<file path="src/rtl/eval_pkg.sv">
// Shared constants and state encoding for the per-piece PST accumulators.
// Holds board geometry, table entry width, the mirror mask and helpers.
package eval_pkg;

   localparam int NUM_SQ      = 64;
   localparam int NUM_RANKS   = 8;
   localparam int PST_W       = 6;
   localparam int MIRROR_MASK = 56;

   typedef enum logic [1:0] {
      ST_IDLE,
      ST_ACCUM,
      ST_DONE
   } acc_state_e;

   function automatic logic [3:0] popcnt8(input logic [7:0] v);
      logic [3:0] n;
      n = '0;
      for (int i = 0; i < 8; i++) begin
         n = n + {3'b000, v[i]};
      end
      return n;
   endfunction

endpackage

</file>
<file path="src/rtl/rank_pst_sum.sv">
// Combinational signed partial sum of one rank: white entries added,
// mirrored black entries subtracted.
// Ports: w_bits_i/b_bits_i occupancy, w_ent_i/b_ent_i entries, sum_o result.
module rank_pst_sum
   import eval_pkg::*;
#(
   parameter int SCORE_W = 13
) (
   input  logic [7:0]                   w_bits_i,
   input  logic [7:0]                   b_bits_i,
   input  logic [7:0][PST_W-1:0]        w_ent_i,
   input  logic [7:0][PST_W-1:0]        b_ent_i,
   output logic signed [SCORE_W-1:0]    sum_o
);

   always_comb begin
      sum_o = '0;
      for (int j = 0; j < 8; j++) begin
         if (w_bits_i[j]) begin
            sum_o = sum_o + SCORE_W'(signed'(w_ent_i[j]));
         end
         if (b_bits_i[j]) begin
            sum_o = sum_o - SCORE_W'(signed'(b_ent_i[j]));
         end
      end
   end

endmodule

</file>
<file path="src/rtl/bishop_pst_accum.sv">
// Walks latched bishop bitboards one rank per cycle, summing the packed
// bishop PST as white minus black; 10-cycle fixed latency start to done.
// Ports: clk, rst_n, start, bishops_w, bishops_b, map_data in;
//        busy, done, score out.
// Optional macro BISHOP_PAIR_EN adds +/-PAIR_BONUS for a bishop pair.
module bishop_pst_accum
   import eval_pkg::*;
#(
   parameter int SCORE_W    = 13,
   parameter int PAIR_BONUS = 30
) (
   input  logic                       clk,
   input  logic                       rst_n,
   input  logic                       start,
   input  logic [NUM_SQ-1:0]          bishops_w,
   input  logic [NUM_SQ-1:0]          bishops_b,
   input  logic [NUM_SQ*PST_W-1:0]    map_data,
   output logic                       busy,
   output logic                       done,
   output logic signed [SCORE_W-1:0]  score
);

   acc_state_e                 state_q;
   logic [2:0]                 rank_q;
   logic [NUM_SQ-1:0]          bw_q;
   logic [NUM_SQ-1:0]          bb_q;
   logic signed [SCORE_W-1:0]  acc_q;
   logic signed [SCORE_W-1:0]  acc_d;
   logic signed [SCORE_W-1:0]  score_q;
   logic signed [SCORE_W-1:0]  score_d;
   logic                       busy_q;
   logic                       done_q;

   logic [7:0]                 w_bits;
   logic [7:0]                 b_bits;
   logic [7:0][PST_W-1:0]      w_ent;
   logic [7:0][PST_W-1:0]      b_ent;
   logic signed [SCORE_W-1:0]  part;

   // Rank-indexed muxes; black reads the vertically mirrored square.
   always_comb begin
      w_bits = bw_q[{rank_q, 3'b000} +: 8];
      b_bits = bb_q[{rank_q, 3'b000} +: 8];
      w_ent  = '0;
      b_ent  = '0;
      for (int j = 0; j < 8; j++) begin
         logic [5:0] sq;
         sq = {rank_q, 3'(j)};
         w_ent[j] = map_data[int'(sq) * PST_W +: PST_W];
         b_ent[j] = map_data[int'(sq ^ 6'(MIRROR_MASK)) * PST_W +: PST_W];
      end
   end

   rank_pst_sum #(
      .SCORE_W (SCORE_W)
   ) u_rank (
      .w_bits_i (w_bits),
      .b_bits_i (b_bits),
      .w_ent_i  (w_ent),
      .b_ent_i  (b_ent),
      .sum_o    (part)
   );

   assign acc_d = acc_q + part;

`ifdef BISHOP_PAIR_EN
   logic [6:0] cnt_w_q;
   logic [6:0] cnt_b_q;

   always_comb begin
      score_d = acc_q;
      if (cnt_w_q >= 7'd2) begin
         score_d = score_d + SCORE_W'(PAIR_BONUS);
      end
      if (cnt_b_q >= 7'd2) begin
         score_d = score_d - SCORE_W'(PAIR_BONUS);
      end
   end

   always_ff @(posedge clk or negedge rst_n) begin
      if (!rst_n) begin
         cnt_w_q <= '0;
         cnt_b_q <= '0;
      end else if (state_q == ST_IDLE && start) begin
         cnt_w_q <= '0;
         cnt_b_q <= '0;
      end else if (state_q == ST_ACCUM) begin
         cnt_w_q <= cnt_w_q + 7'(popcnt8(w_bits));
         cnt_b_q <= cnt_b_q + 7'(popcnt8(b_bits));
      end
   end
`else
   assign score_d = acc_q;
`endif

   always_ff @(posedge clk or negedge rst_n) begin
      if (!rst_n) begin
         state_q <= ST_IDLE;
         rank_q  <= '0;
         bw_q    <= '0;
         bb_q    <= '0;
         acc_q   <= '0;
         score_q <= '0;
         busy_q  <= 1'b0;
         done_q  <= 1'b0;
      end else begin
         done_q <= 1'b0;
         unique case (state_q)
            ST_IDLE: begin
               if (start) begin
                  bw_q    <= bishops_w;
                  bb_q    <= bishops_b;
                  acc_q   <= '0;
                  rank_q  <= '0;
                  busy_q  <= 1'b1;
                  state_q <= ST_ACCUM;
               end
            end
            ST_ACCUM: begin
               acc_q  <= acc_d;
               rank_q <= rank_q + 3'd1;
               if (rank_q == 3'(NUM_RANKS - 1)) begin
                  busy_q  <= 1'b0;
                  state_q <= ST_DONE;
               end
            end
            ST_DONE: begin
               score_q <= score_d;
               done_q  <= 1'b1;
               state_q <= ST_IDLE;
            end
            default: begin
               state_q <= ST_IDLE;
            end
         endcase
      end
   end

   assign busy  = busy_q;
   assign done  = done_q;
   assign score = score_q;

endmodule

</file>
<file path="config.mk">
export PLATFORM = asap7
export DESIGN_NAME = bishop_pst_accum
export DESIGN_NICKNAME = d
export VERILOG_FILES = /design/src/rtl/eval_pkg.sv /design/src/rtl/rank_pst_sum.sv /design/src/rtl/bishop_pst_accum.sv
export SDC_FILE = /design/constraint.sdc
export NUM_CORES = 1
export LEC_CHECK = 0
export ABC_AREA = 0
export BUFFER_PORTS_ARGS = -buffer_cell BUFx4_ASAP7_75t_R
export CORE_MARGIN = 0.75
export CORE_UTILIZATION = 23
export CORNER = BC
export DETAILED_ROUTE_END_ITERATION = 12
export SYNTH_ARGS = -nofsm -noshare
export SYNTH_HDL_FRONTEND = slang
export SYNTH_SLANG_ARGS = --single-unit
</file>
<file path="constraint.sdc">
# times in ps, capacitances in fF
create_clock -name clk -period 1790 [get_ports clk]
set_input_delay 179 -clock clk [delete_from_list [all_inputs] [get_ports clk]]
set_output_delay 179 -clock clk [all_outputs]
set_load 10 [all_outputs]
</file>
==> flow_metrics.py, run 1 <==
metrics = {
    "logic_synthesis": {
        "async_s_r_ff_share_synth_pct": 100,
        "post_synthesis_instance_total": 2916,
        "synth_most_common_cell": "AO21x1",
        "yosys.area.top_type_share_pct": 19.1,
        "ys_warn_count": 1,
        "synth_ff_type": "DFFASRHQNx1",
        "synth.cell_area_um2": 320,
        "yosys.cell_types.count": 51,
        "ys_seq_elements": 161,
        "sequential_cell_area_fraction_in_the_yosys_report_pct": 19.1,
        "cell_taking_the_most_area_after_synthesis": "DFFASRHQNx1",
        "synthesis.area_per_instance_um2": 0.110,
        "synthTopCellsByArea": "DFFASRHQNx1 (19%), AO21x1 (13%), OA211x2 (11%), AND2x2 (8.8%), NAND2x1 (8.6%)",
        "most_used_standard_cells_in_the_synthesized_netlist": "AO21x1 (476), INVx1 (345), AND2x2 (320)",
    },
    "placement": {
        "gp_congestion": 0.576,
        "buffer_ports.inserted": 529,
        "hpwlAfterDp_mm": 8.84,
        "numPlacedInstances": 3770,
    },
    "global_routing": {
        "largest_net_degree_at_the_start_of_global_routing": 107,
        "grt_remaining_overflow": 0,
        "grt_pass1_wl_mm": 15.8,
        "via_count_of_the_first_global_routing_pass": 25200,
        "global_route.usage.total_pct": 8.60,
    },
    "setup_path": {
        "worst_path_max_delay_cell": "FAx1",
        "worst-path-stages": 75,
        "worstSetupStartpointType": "primary input",
        "timing.critical_path.to": "acc_q[12]$_DFFE_PN0P_",
        "worstRegToRegCells": 74,
        "timing.rr.end": "acc_q[12]$_DFFE_PN0P_",
        "criticalPathCategory": "primary input to flop",
        "setup.reg_to_reg.worst_slack_ps": 51,
        "critPathLaunch": "map_data[192]",
        "crit_path_max_incr_delay_ps": 43,
        "crit_required_ps": 1831,
        "timing.rr.start": "rank_q[0]$_DFFE_PN0P_",
        "kind_of_cell_adding_the_most_delay_to_the_critical_path": "adder cells",
        "worst_setup_path_end_kind": "flop",
        "worstPathMaxFanout": 3,
        "critPathMostFrequentCell": "FAx1",
        "worst-path-buf-inv": 11,
        "critical_path_arrival_ps": 1785,
    },
    "clocking": {
        "cts.htree.levels": 4,
        "clkTransAtPathRegs_ps": 11,
        "clock_latency_ps": 72,
        "tritoncts": "built",
        "clock_tree.buffer_depth": 2,
        "cts-buffers-inserted": 17,
        "cts_hold_buffers": 0,
        "tritoncts_num_sinks": 161,
        "clock-root-buffer": "BUFx8",
    },
    "timing": {
        "period_share_pct": 97.4,
        "count_of_endpoints_failing_setup_in_the_final_report": 0,
        "timing.hold.ws_ps": 39.2,
        "post-route-min-period_ps": 1743,
        "rsz0062_at_grt": "yes",
        "finClkSkew_ps": 16.4,
        "timing_hold_violations_final": 0,
        "maxSlewViolCount": 0,
        "total_negative_setup_slack_ps": 0,
        "max_freq_mhz": 574,
        "max-slew-margin-rel_pct": 16.3,
        "worst_pin_slew_ps": 268,
    },
    "route": {
        "drt_first_iter_violations": 720,
        "detail_route.vias_per_cell": 7.51,
        "post_route_drc": 0,
        "route.detailed.wl_per_inst_um": 2.91,
        "drt_pre_antenna_iters": 4,
        "drtAntennaViolNets": 0,
        "finalWirelength_mm": 11.1,
        "via_count": 28600,
    },
    "status": {
        "outcome": "finished clean",
    },
    "final_layout": {
        "non_filler_instances": 3813,
        "areaGrowthSynthToFinish_pct": 21.3,
        "insertedDiodeCount": 0,
        "post_layout_nets": 4084,
        "drive_gt1_share_pct": 43.5,
    },
    "floorplan": {
        "die_x_um": 38.8,
        "die_ar_mm2": 0.00150,
        "die_height_um": 38.8,
        "io-pin-count": 530,
        "design.core.area_mm2": 0.00138,
        "std_cell_rows": 137,
        "start_util_pct": 23.2,
    },
    "job": {
        "max_cap_viol_count": 0,
    },
    "worst_hold_path": {
        "hold_class": "flop to flop",
    },
}
## kinds of logic (layout without fill, tap and decap cells)
family,count (synthesis),after routing,synth area share (%)
buffers and inverters,576,970,10.6
adder cells (fa/ha/maj),116,116,7.32
AND/OR/NAND/NOR,1008,1008,28.0
flip-flops,161,161,19.1
AO/OA/AOI/OAI,1017,1017,33.1
other,1,161,0.0137
XOR/XNOR,37,37,1.90
## cell usage in the layout (no fill, tap or decap), types with 4 or more instances in the layout
cell            n
AND4x1          7
INVx2           6
NOR3x1          7
BUFx4         529
AND3x1         32
AO21x2         11
BUFx6f         15
OA31x2          5
XNOR2x1         8
DFFASRHQNx1   161
OA211x2       300
INVx1         339
BUFx16f        16
XNOR2x2        23
MAJx2           4
OR3x1         116
OA21x2        117
FAx1          112
AND2x2        318
AO31x2          5
AOI22x1         6
XOR2x2          5
NOR2x1        139
AO211x2         5
AO32x1         14
OR2x2          58
AO21x1        471
OAI22x1         6
BUFx3          46
AOI21x1        16
AO221x1         6
OAI21x1        33
OA22x2          9
NAND2x1       314
TIEHIx1       161
CKINVDCx6p67    7
## worst min-delay path by stage
stage               depth (start not counted)                   end                 start  slack (ps)
finish                                      1  acc_q[5]$_DFFE_PN0P_  acc_q[5]$_DFFE_PN0P_          39
detailed placement                          1  acc_q[5]$_DFFE_PN0P_  acc_q[5]$_DFFE_PN0P_          39
global route                                1  acc_q[5]$_DFFE_PN0P_  acc_q[5]$_DFFE_PN0P_          41
floorplan                                   1  acc_q[5]$_DFFE_PN0P_  acc_q[5]$_DFFE_PN0P_          38
global placement                            1  acc_q[6]$_DFFE_PN0P_  acc_q[6]$_DFFE_PN0P_          39
CTS                                         1  acc_q[5]$_DFFE_PN0P_  acc_q[5]$_DFFE_PN0P_          39
## stage by stage
stage / utilization (%) / cell area, um2 / worst slack, ps
2_1_floorplan: - / 330 / 0.141
3_3_place_gp: 27.4 / 378 / 0.932
3_5_place_dp: 27.4 / 378 / -18.5
4_1_cts: 28.0 / 387 / 34.2
5_1_grt: 28.1 / 388 / -8.29
6_report: 28.1 / 388 / 46.7
## flip-flops by register name (all words and copies together), names as in the netlist
register	count
bb_q	64
bw_q	64
score	13
done	1
rank_q	3
acc_q	13
state_q	2
busy	1
## what timing repair did
| item | in CTS | in global routing |
|---|---|---|
| setup endpoints to repair | 0 | 4 |
| resized for setup | 0 | 5 |
| setup buffers | 0 | 11 |
## final cells by class
class                           instances  area (um2)
Clock buffer                           18        5.54
Fill cell                            6565         991
Inverter                              348        15.5
Clock inverter                         14        3.32
Sequential cell                       161        61.0
Tie cell                              161        7.04
Multi-Input combinational cell       2178         225
Tap cell                              343        10.0
Timing Repair Buffer                  590        60.2
## layer usage
layer / vias to the layer above / wire, um / global-route usage (%)
M7: - / 3 / 0
M6: 2 / 0 / 0
M3: 1884 / 4770 / 15.2
M2: 16000 / 4700 / 21.7
M5: 6 / 347 / 1.94
M4: 227 / 1280 / 3.47
M1: 10500 / - / -
Power of run 1 is not shown: default switching activity piles up to over one toggle a cycle in this logic, so the estimate is an artifact.
==> inputs of run 2 (changes only) <==
--- a/config.mk
+++ b/config.mk
@@ -7,10 +7,12 @@
 export LEC_CHECK = 0
 export ABC_AREA = 0
 export BUFFER_PORTS_ARGS = -buffer_cell BUFx4_ASAP7_75t_R
+export CORE_ASPECT_RATIO = 1.4
 export CORE_MARGIN = 0.75
 export CORE_UTILIZATION = 23
 export CORNER = BC
 export DETAILED_ROUTE_END_ITERATION = 12
+export REMOVE_ABC_BUFFERS = 1
 export SYNTH_ARGS = -nofsm -noshare
 export SYNTH_HDL_FRONTEND = slang
 export SYNTH_SLANG_ARGS = --single-unit
==> run 2 against run 1 <==
Effect of this change: register-to-register slack improved by 22 ps; clock skew decreased by 7.8 ps; critical endpoint unchanged; sequential share of layout area shrank 0.26 points; largest cell class unchanged.
==> flow_metrics.py, run 2 (synthesized netlist as in run 1, its figures left out) <==
metrics = {
    "status": {
        "outcome": "finished clean",
    },
    "global_routing": {
        "global_route.usage.total_pct": 8.28,
        "grt_pass1_wl_mm": 15.2,
        "via_count_of_the_first_global_routing_pass": 25100,
        "largest_net_degree_at_the_start_of_global_routing": 99,
        "grt_remaining_overflow": 0,
    },
    "route": {
        "drt_first_iter_violations": 647,
        "detail_route.vias_per_cell": 7.13,
        "drtAntennaViolNets": 0,
        "via_count": 28000,
        "routed_m3_length_mm": 4.75,
        "m4RoutedLength_mm": 1.68,
        "finalWirelength_mm": 10.6,
        "post_route_drc": 0,
        "wirelength_m2_mm": 4.09,
        "route.detailed.wl_per_inst_um": 2.71,
        "drt_pre_antenna_iters": 4,
    },
    "floorplan": {
        "std_cell_rows": 163,
        "io-pin-count": 530,
        "die_ar_mm2": 0.00151,
        "start_util_pct": 23.1,
        "design.core.area_mm2": 0.00139,
        "die_x_um": 33.0,
        "die_height_um": 45.6,
    },
    "timing": {
        "max_freq_mhz": 575,
        "post-route-min-period_ps": 1740,
        "worst_pin_slew_ps": 315,
        "maxSlewViolCount": 0,
        "count_of_endpoints_failing_setup_in_the_final_report": 0,
        "timing_hold_violations_final": 0,
        "total_negative_setup_slack_ps": 0,
        "finClkSkew_ps": 8.58,
        "period_share_pct": 97.2,
        "max-slew-margin-rel_pct": 1.71,
    },
    "setup_path": {
        "critical_path_arrival_ps": 1777,
        "worstPathMaxFanout": 3,
        "worstRegToRegCells": 79,
        "critPathLaunch": "map_data[240]",
        "worst_path_max_delay_cell": "FAx1",
        "setup.reg_to_reg.worst_slack_ps": 73,
        "worst-path-buf-inv": 15,
        "crit_path_max_incr_delay_ps": 44,
        "criticalPathCategory": "primary input to flop",
        "worstSetupStartpointType": "primary input",
        "timing.rr.start": "rank_q[0]$_DFFE_PN0P_",
        "kind_of_cell_adding_the_most_delay_to_the_critical_path": "adder cells",
        "crit_required_ps": 1827,
        "critPathMostFrequentCell": "FAx1",
        "timing.rr.end": "acc_q[12]$_DFFE_PN0P_",
        "worst_setup_path_end_kind": "flop",
    },
    "final_layout": {
        "layout.cells.most_common_list": "BUFx4 (528), AO21x1 (471), INVx1 (337)",
        "n_fill_cell": 6582,
        "drive_gt1_share_pct": 44.3,
        "post_layout_nets": 4128,
        "mostFrequentLayoutCell": "BUFx4",
        "insertedDiodeCount": 0,
        "design_area_um2": 394,
        "reg.largest.list": "bb_q (64), bw_q (64)",
        "areaGrowthSynthToFinish_pct": 23.3,
        "non_filler_instances": 3922,
    },
    "worst_hold_path": {
        "hold_end": "acc_q[6]$_DFFE_PN0P_",
        "timing.hold.worst.start": "acc_q[6]$_DFFE_PN0P_",
        "hold_class": "flop to flop",
        "worst_hold_path.num_cells": 1,
    },
    "placement": {
        "placed_cell_area_um2": 383,
        "buffer_ports.inserted": 529,
        "gp_congestion": 0.581,
        "hpwlAfterDp_mm": 8.56,
        "numPlacedInstances": 3872,
    },
    "clocking": {
        "clock_tree.buffer_depth": 2,
        "tritoncts": "built",
        "cts_hold_buffers": 0,
        "clock_latency_ps": 60,
        "cts.htree.levels": 4,
        "clkTransAtPathRegs_ps": 12,
        "tritoncts_num_sinks": 161,
        "clock-root-buffer": "BUFx16f",
        "cts-buffers-inserted": 17,
    },
    "job": {
        "max_cap_viol_count": 0,
    },
}
==> run 2: area by class of cell <==
| cell class | count | area (um2) | share of cell area (%) |
|---|---|---|---|
| clock buffer | 20 | 7.90 | 2.00 |
| clock inverter | 12 | 1.59 | 0.403 |
| inverter | 348 | 15.5 | 3.93 |
| multi-input combinational | 2178 | 225 | 57.1 |
| sequential | 161 | 61.0 | 15.5 |
| tap | 408 | 11.9 | 3.02 |
| tie | 161 | 7.04 | 1.79 |
| timing repair buffer | 634 | 64.1 | 16.3 |
==> run 2: what timing repair did <==
action	in CTS	in global routing
resized for setup	0	17
setup endpoints to repair	0	4
setup buffers	0	18
==> run 2: per-layer routing <==
| metal | global-route usage, % | vias to the layer above | share of wire, % |
|---|---|---|---|
| M5 | 1.01 | 0 | 1.1 |
| M6 | 0 | 0 | 0 |
| M7 | 0 | - | 0 |
| M3 | 15.3 | 1897 | 45 |
| M1 | - | 10600 | - |
| M4 | 4.64 | 123 | 16 |
| M2 | 19.7 | 15400 | 38 |
==> run 2: how the worst max path moves through the flow <==
stage | end | slack [ps] | cells past startpoint
floorplan | acc_q[12]$_DFFE_PN0P_ | -2150 | 77
global placement | acc_q[12]$_DFFE_PN0P_ | -2 | 79
detailed placement | acc_q[12]$_DFFE_PN0P_ | -21 | 78
CTS | acc_q[12]$_DFFE_PN0P_ | 32 | 78
global route | acc_q[12]$_DFFE_PN0P_ | -6 | 78
finish | acc_q[12]$_DFFE_PN0P_ | 50 | 78
==> run 2: stage by stage <==
step / worst slack (ps) / utilization [%] / hold WS [ps]
final: 49.6 / 28.5 / 39.5
after floorplan: -2150 / - / 37.6
after CTS: 32.2 / 28.3 / 39.5
after detailed placement: -21.2 / 27.6 / 38.9
after global routing: -6.00 / 28.5 / 40.9
after global placement: -1.73 / 27.6 / 38.6
Power of run 2 is left out for the same reason.
==> inputs of run 3 (changes only) <==
--- a/config.mk
+++ b/config.mk
@@ -9,10 +9,12 @@
 export BUFFER_PORTS_ARGS = -buffer_cell BUFx4_ASAP7_75t_R
 export CORE_ASPECT_RATIO = 1.4
 export CORE_MARGIN = 0.75
-export CORE_UTILIZATION = 23
+export CORE_UTILIZATION = 25
 export CORNER = BC
 export DETAILED_ROUTE_END_ITERATION = 12
 export REMOVE_ABC_BUFFERS = 1
 export SYNTH_ARGS = -nofsm -noshare
 export SYNTH_HDL_FRONTEND = slang
+export SYNTH_HIERARCHICAL = 1
+export SYNTH_MINIMUM_KEEP_SIZE = 0
 export SYNTH_SLANG_ARGS = --single-unit
==> run 3 against run 2 <==
Effect of this change: synthesized area up 2.6%; design area up 2.0%; register-to-register slack worse by 4 ps; hold slack better by 0.89 ps; largest cell class unchanged.
==> flow_metrics.py, run 3 <==
metrics = {
    "route": {
        "drtAntennaViolNets": 0,
        "drt_pre_antenna_iters": 4,
        "route.detailed.wl_per_inst_um": 2.54,
        "post_route_drc": 0,
        "drt_first_iter_violations": 635,
        "via_count": 28600,
        "finalWirelength_mm": 10.1,
        "detail_route.vias_per_cell": 7.21,
    },
    "clocking": {
        "tritoncts": "built",
        "cts-buffers-inserted": 17,
        "tritoncts_num_sinks": 161,
        "clkTransAtPathRegs_ps": 11,
        "clock_latency_ps": 60,
        "cts.htree.levels": 4,
        "clock-root-buffer": "BUFx16f",
        "clock_tree.buffer_depth": 2,
        "cts_hold_buffers": 0,
    },
    "final_layout": {
        "drive_gt1_share_pct": 48.3,
        "final_util_pct": 30.8,
        "areaGrowthSynthToFinish_pct": 22.6,
        "post_layout_nets": 4178,
        "layout.cells.most_common_list": "AO21x1 (696), BUFx4 (527), AND2x2 (413)",
        "reg.largest.list": "bb_q (64), bw_q (64)",
        "insertedDiodeCount": 0,
        "mostFrequentLayoutCell": "AO21x1",
        "n_fill_cell": 6258,
    },
    "logic_synthesis": {
        "synth.cell_area_um2": 328,
        "ys_warn_count": 33,
        "most_used_standard_cells_in_the_synthesized_netlist": "AO21x1 (698), AND2x2 (416), INVx1 (243)",
        "cell_taking_the_most_area_after_synthesis": "AO21x1",
        "synthTopCellsByArea": "AO21x1 (19%), DFFASRHQNx1 (19%), AND2x2 (11%), OA211x2 (8.6%), FAx1 (6.7%)",
        "synth_ff_type": "DFFASRHQNx1",
        "yosys.area.top_type_share_pct": 18.6,
        "post_synthesis_instance_total": 3001,
        "sequential_cell_area_fraction_in_the_yosys_report_pct": 18.6,
        "yosys.cell_types.count": 48,
        "synthesis.area_per_instance_um2": 0.109,
        "ys_seq_elements": 161,
        "async_s_r_ff_share_synth_pct": 100,
        "synth_most_common_cell": "AO21x1",
    },
    "setup_path": {
        "crit_path_max_incr_delay_ps": 52,
        "crit_required_ps": 1825,
        "criticalPathCategory": "primary input to flop",
        "worst_path_max_delay_cell": "FAx1",
        "critPathMostFrequentCell": "FAx1",
        "worstRegToRegCells": 69,
        "worstPathMaxFanout": 4,
        "setup.reg_to_reg.worst_slack_ps": 69,
        "critical_path_arrival_ps": 1765,
        "critPathLaunch": "map_data[48]",
        "timing.rr.start": "rank_q[1]$_DFFE_PN0P_",
        "timing.rr.end": "acc_q[11]$_DFFE_PN0P_",
        "worst_setup_path_end_kind": "flop",
        "worstSetupStartpointType": "primary input",
    },
    "global_routing": {
        "global_route.usage.total_pct": 8.34,
        "via_count_of_the_first_global_routing_pass": 25900,
        "grt_remaining_overflow": 0,
        "grt_pass1_wl_mm": 14.8,
        "largest_net_degree_at_the_start_of_global_routing": 129,
    },
    "placement": {
        "gp_congestion": 0.576,
        "hpwlAfterDp_mm": 8.00,
        "buffer_ports.inserted": 529,
    },
    "floorplan": {
        "die_height_um": 44.4,
        "design.core.area_mm2": 0.00130,
        "die_ar_mm2": 0.00142,
        "die_x_um": 32.1,
        "std_cell_rows": 158,
        "io-pin-count": 530,
        "start_util_pct": 25.2,
    },
    "timing": {
        "post-route-min-period_ps": 1730,
        "maxSlewViolCount": 0,
        "count_of_endpoints_failing_setup_in_the_final_report": 0,
        "total_negative_setup_slack_ps": 0,
        "max-slew-margin-rel_pct": 24.1,
        "worst_pin_slew_ps": 243,
        "timing_hold_violations_final": 0,
        "period_share_pct": 96.7,
        "max_freq_mhz": 578,
        "finClkSkew_ps": 9.04,
    },
    "worst_hold_path": {
        "hold_end": "acc_q[3]$_DFFE_PN0P_",
        "timing.hold.worst.start": "acc_q[3]$_DFFE_PN0P_",
        "hold_class": "flop to flop",
        "worst_hold_path.num_cells": 1,
    },
    "status": {
        "outcome": "finished clean",
    },
    "job": {
        "max_cap_viol_count": 0,
    },
}
## run 3: layer usage
metal | routed length (um) | part of all wire [%] | track usage (%)
M7 | 0 | 0 | 0
M6 | 0 | 0 | 0
M5 | 127 | 1.3 | 1.05
M4 | 1250 | 12 | 3.71
M3 | 4690 | 47 | 16.3
M2 | 4010 | 40 | 19.7
## run 3: cell type report
type | instances | area [um2] | share of cell area (%)
inverters | 245 | 10.9 | 2.71
multi-input cells | 2347 | 238 | 59.3
clock buffers | 19 | 7.73 | 1.92
well taps | 396 | 11.5 | 2.87
flip-flops and latches | 161 | 61.0 | 15.2
tie cells | 161 | 7.04 | 1.75
clock inverters | 13 | 2.43 | 0.605
repair buffers | 623 | 63.1 | 15.7
## run 3: cells by family after synthesis
| kind of cell | synth area share (%) |
|---|---|
| AOI/OAI and AO/OA | 35.5 |
| and+or+nand+nor | 27.7 |
| buffers and inverters | 8.85 |
| DFF | 18.6 |
| adders and majority gates | 7.10 |
| xor gates and xnor gates | 2.19 |
| other | 0.0133 |
## run 3: how the worst max path moves through the flow
stage	end	slack (ps)
finish	acc_q[11]$_DFFE_PN0P_	60
floorplan	acc_q[11]$_DFFE_PN0P_	-3228
CTS	acc_q[12]$_DFFE_PN0P_	25
global route	acc_q[11]$_DFFE_PN0P_	-3
detailed placement	acc_q[12]$_DFFE_PN0P_	-22
global placement	acc_q[11]$_DFFE_PN0P_	-6
## run 3: repair_timing
item                                    in CTS  in global routing
gates resized for setup                      0                 18
endpoints found under the setup margin       0                  5
setup buffers                                0                 22
## run 3: metrics by stage
| stage | hold WS [ps] | area [um2] | setup slack [ps] | instances |
|---|---|---|---|---|
| 5_1_grt | 41.5 | 402 | -2.99 | 3965 |
| 2_1_floorplan | 38.0 | 317 | -3228 | 2914 |
| 4_1_cts | 40.1 | 400 | 24.7 | 3943 |
| 3_5_place_dp | 39.8 | 390 | -22.4 | 3911 |
| 3_3_place_gp | 39.3 | 390 | -5.59 | 3911 |
| 6_report | 40.4 | 402 | 59.9 | 3965 |
## run 3: worst max-delay path, delay by kind of cell
family	cells	cell delay, ps
compound gates	22	466
xor+xnor	1	16
fa+ha+maj	22	755
buf+inv	8	103
simple gates	15	237
Power of run 3 is left out for the same reason.
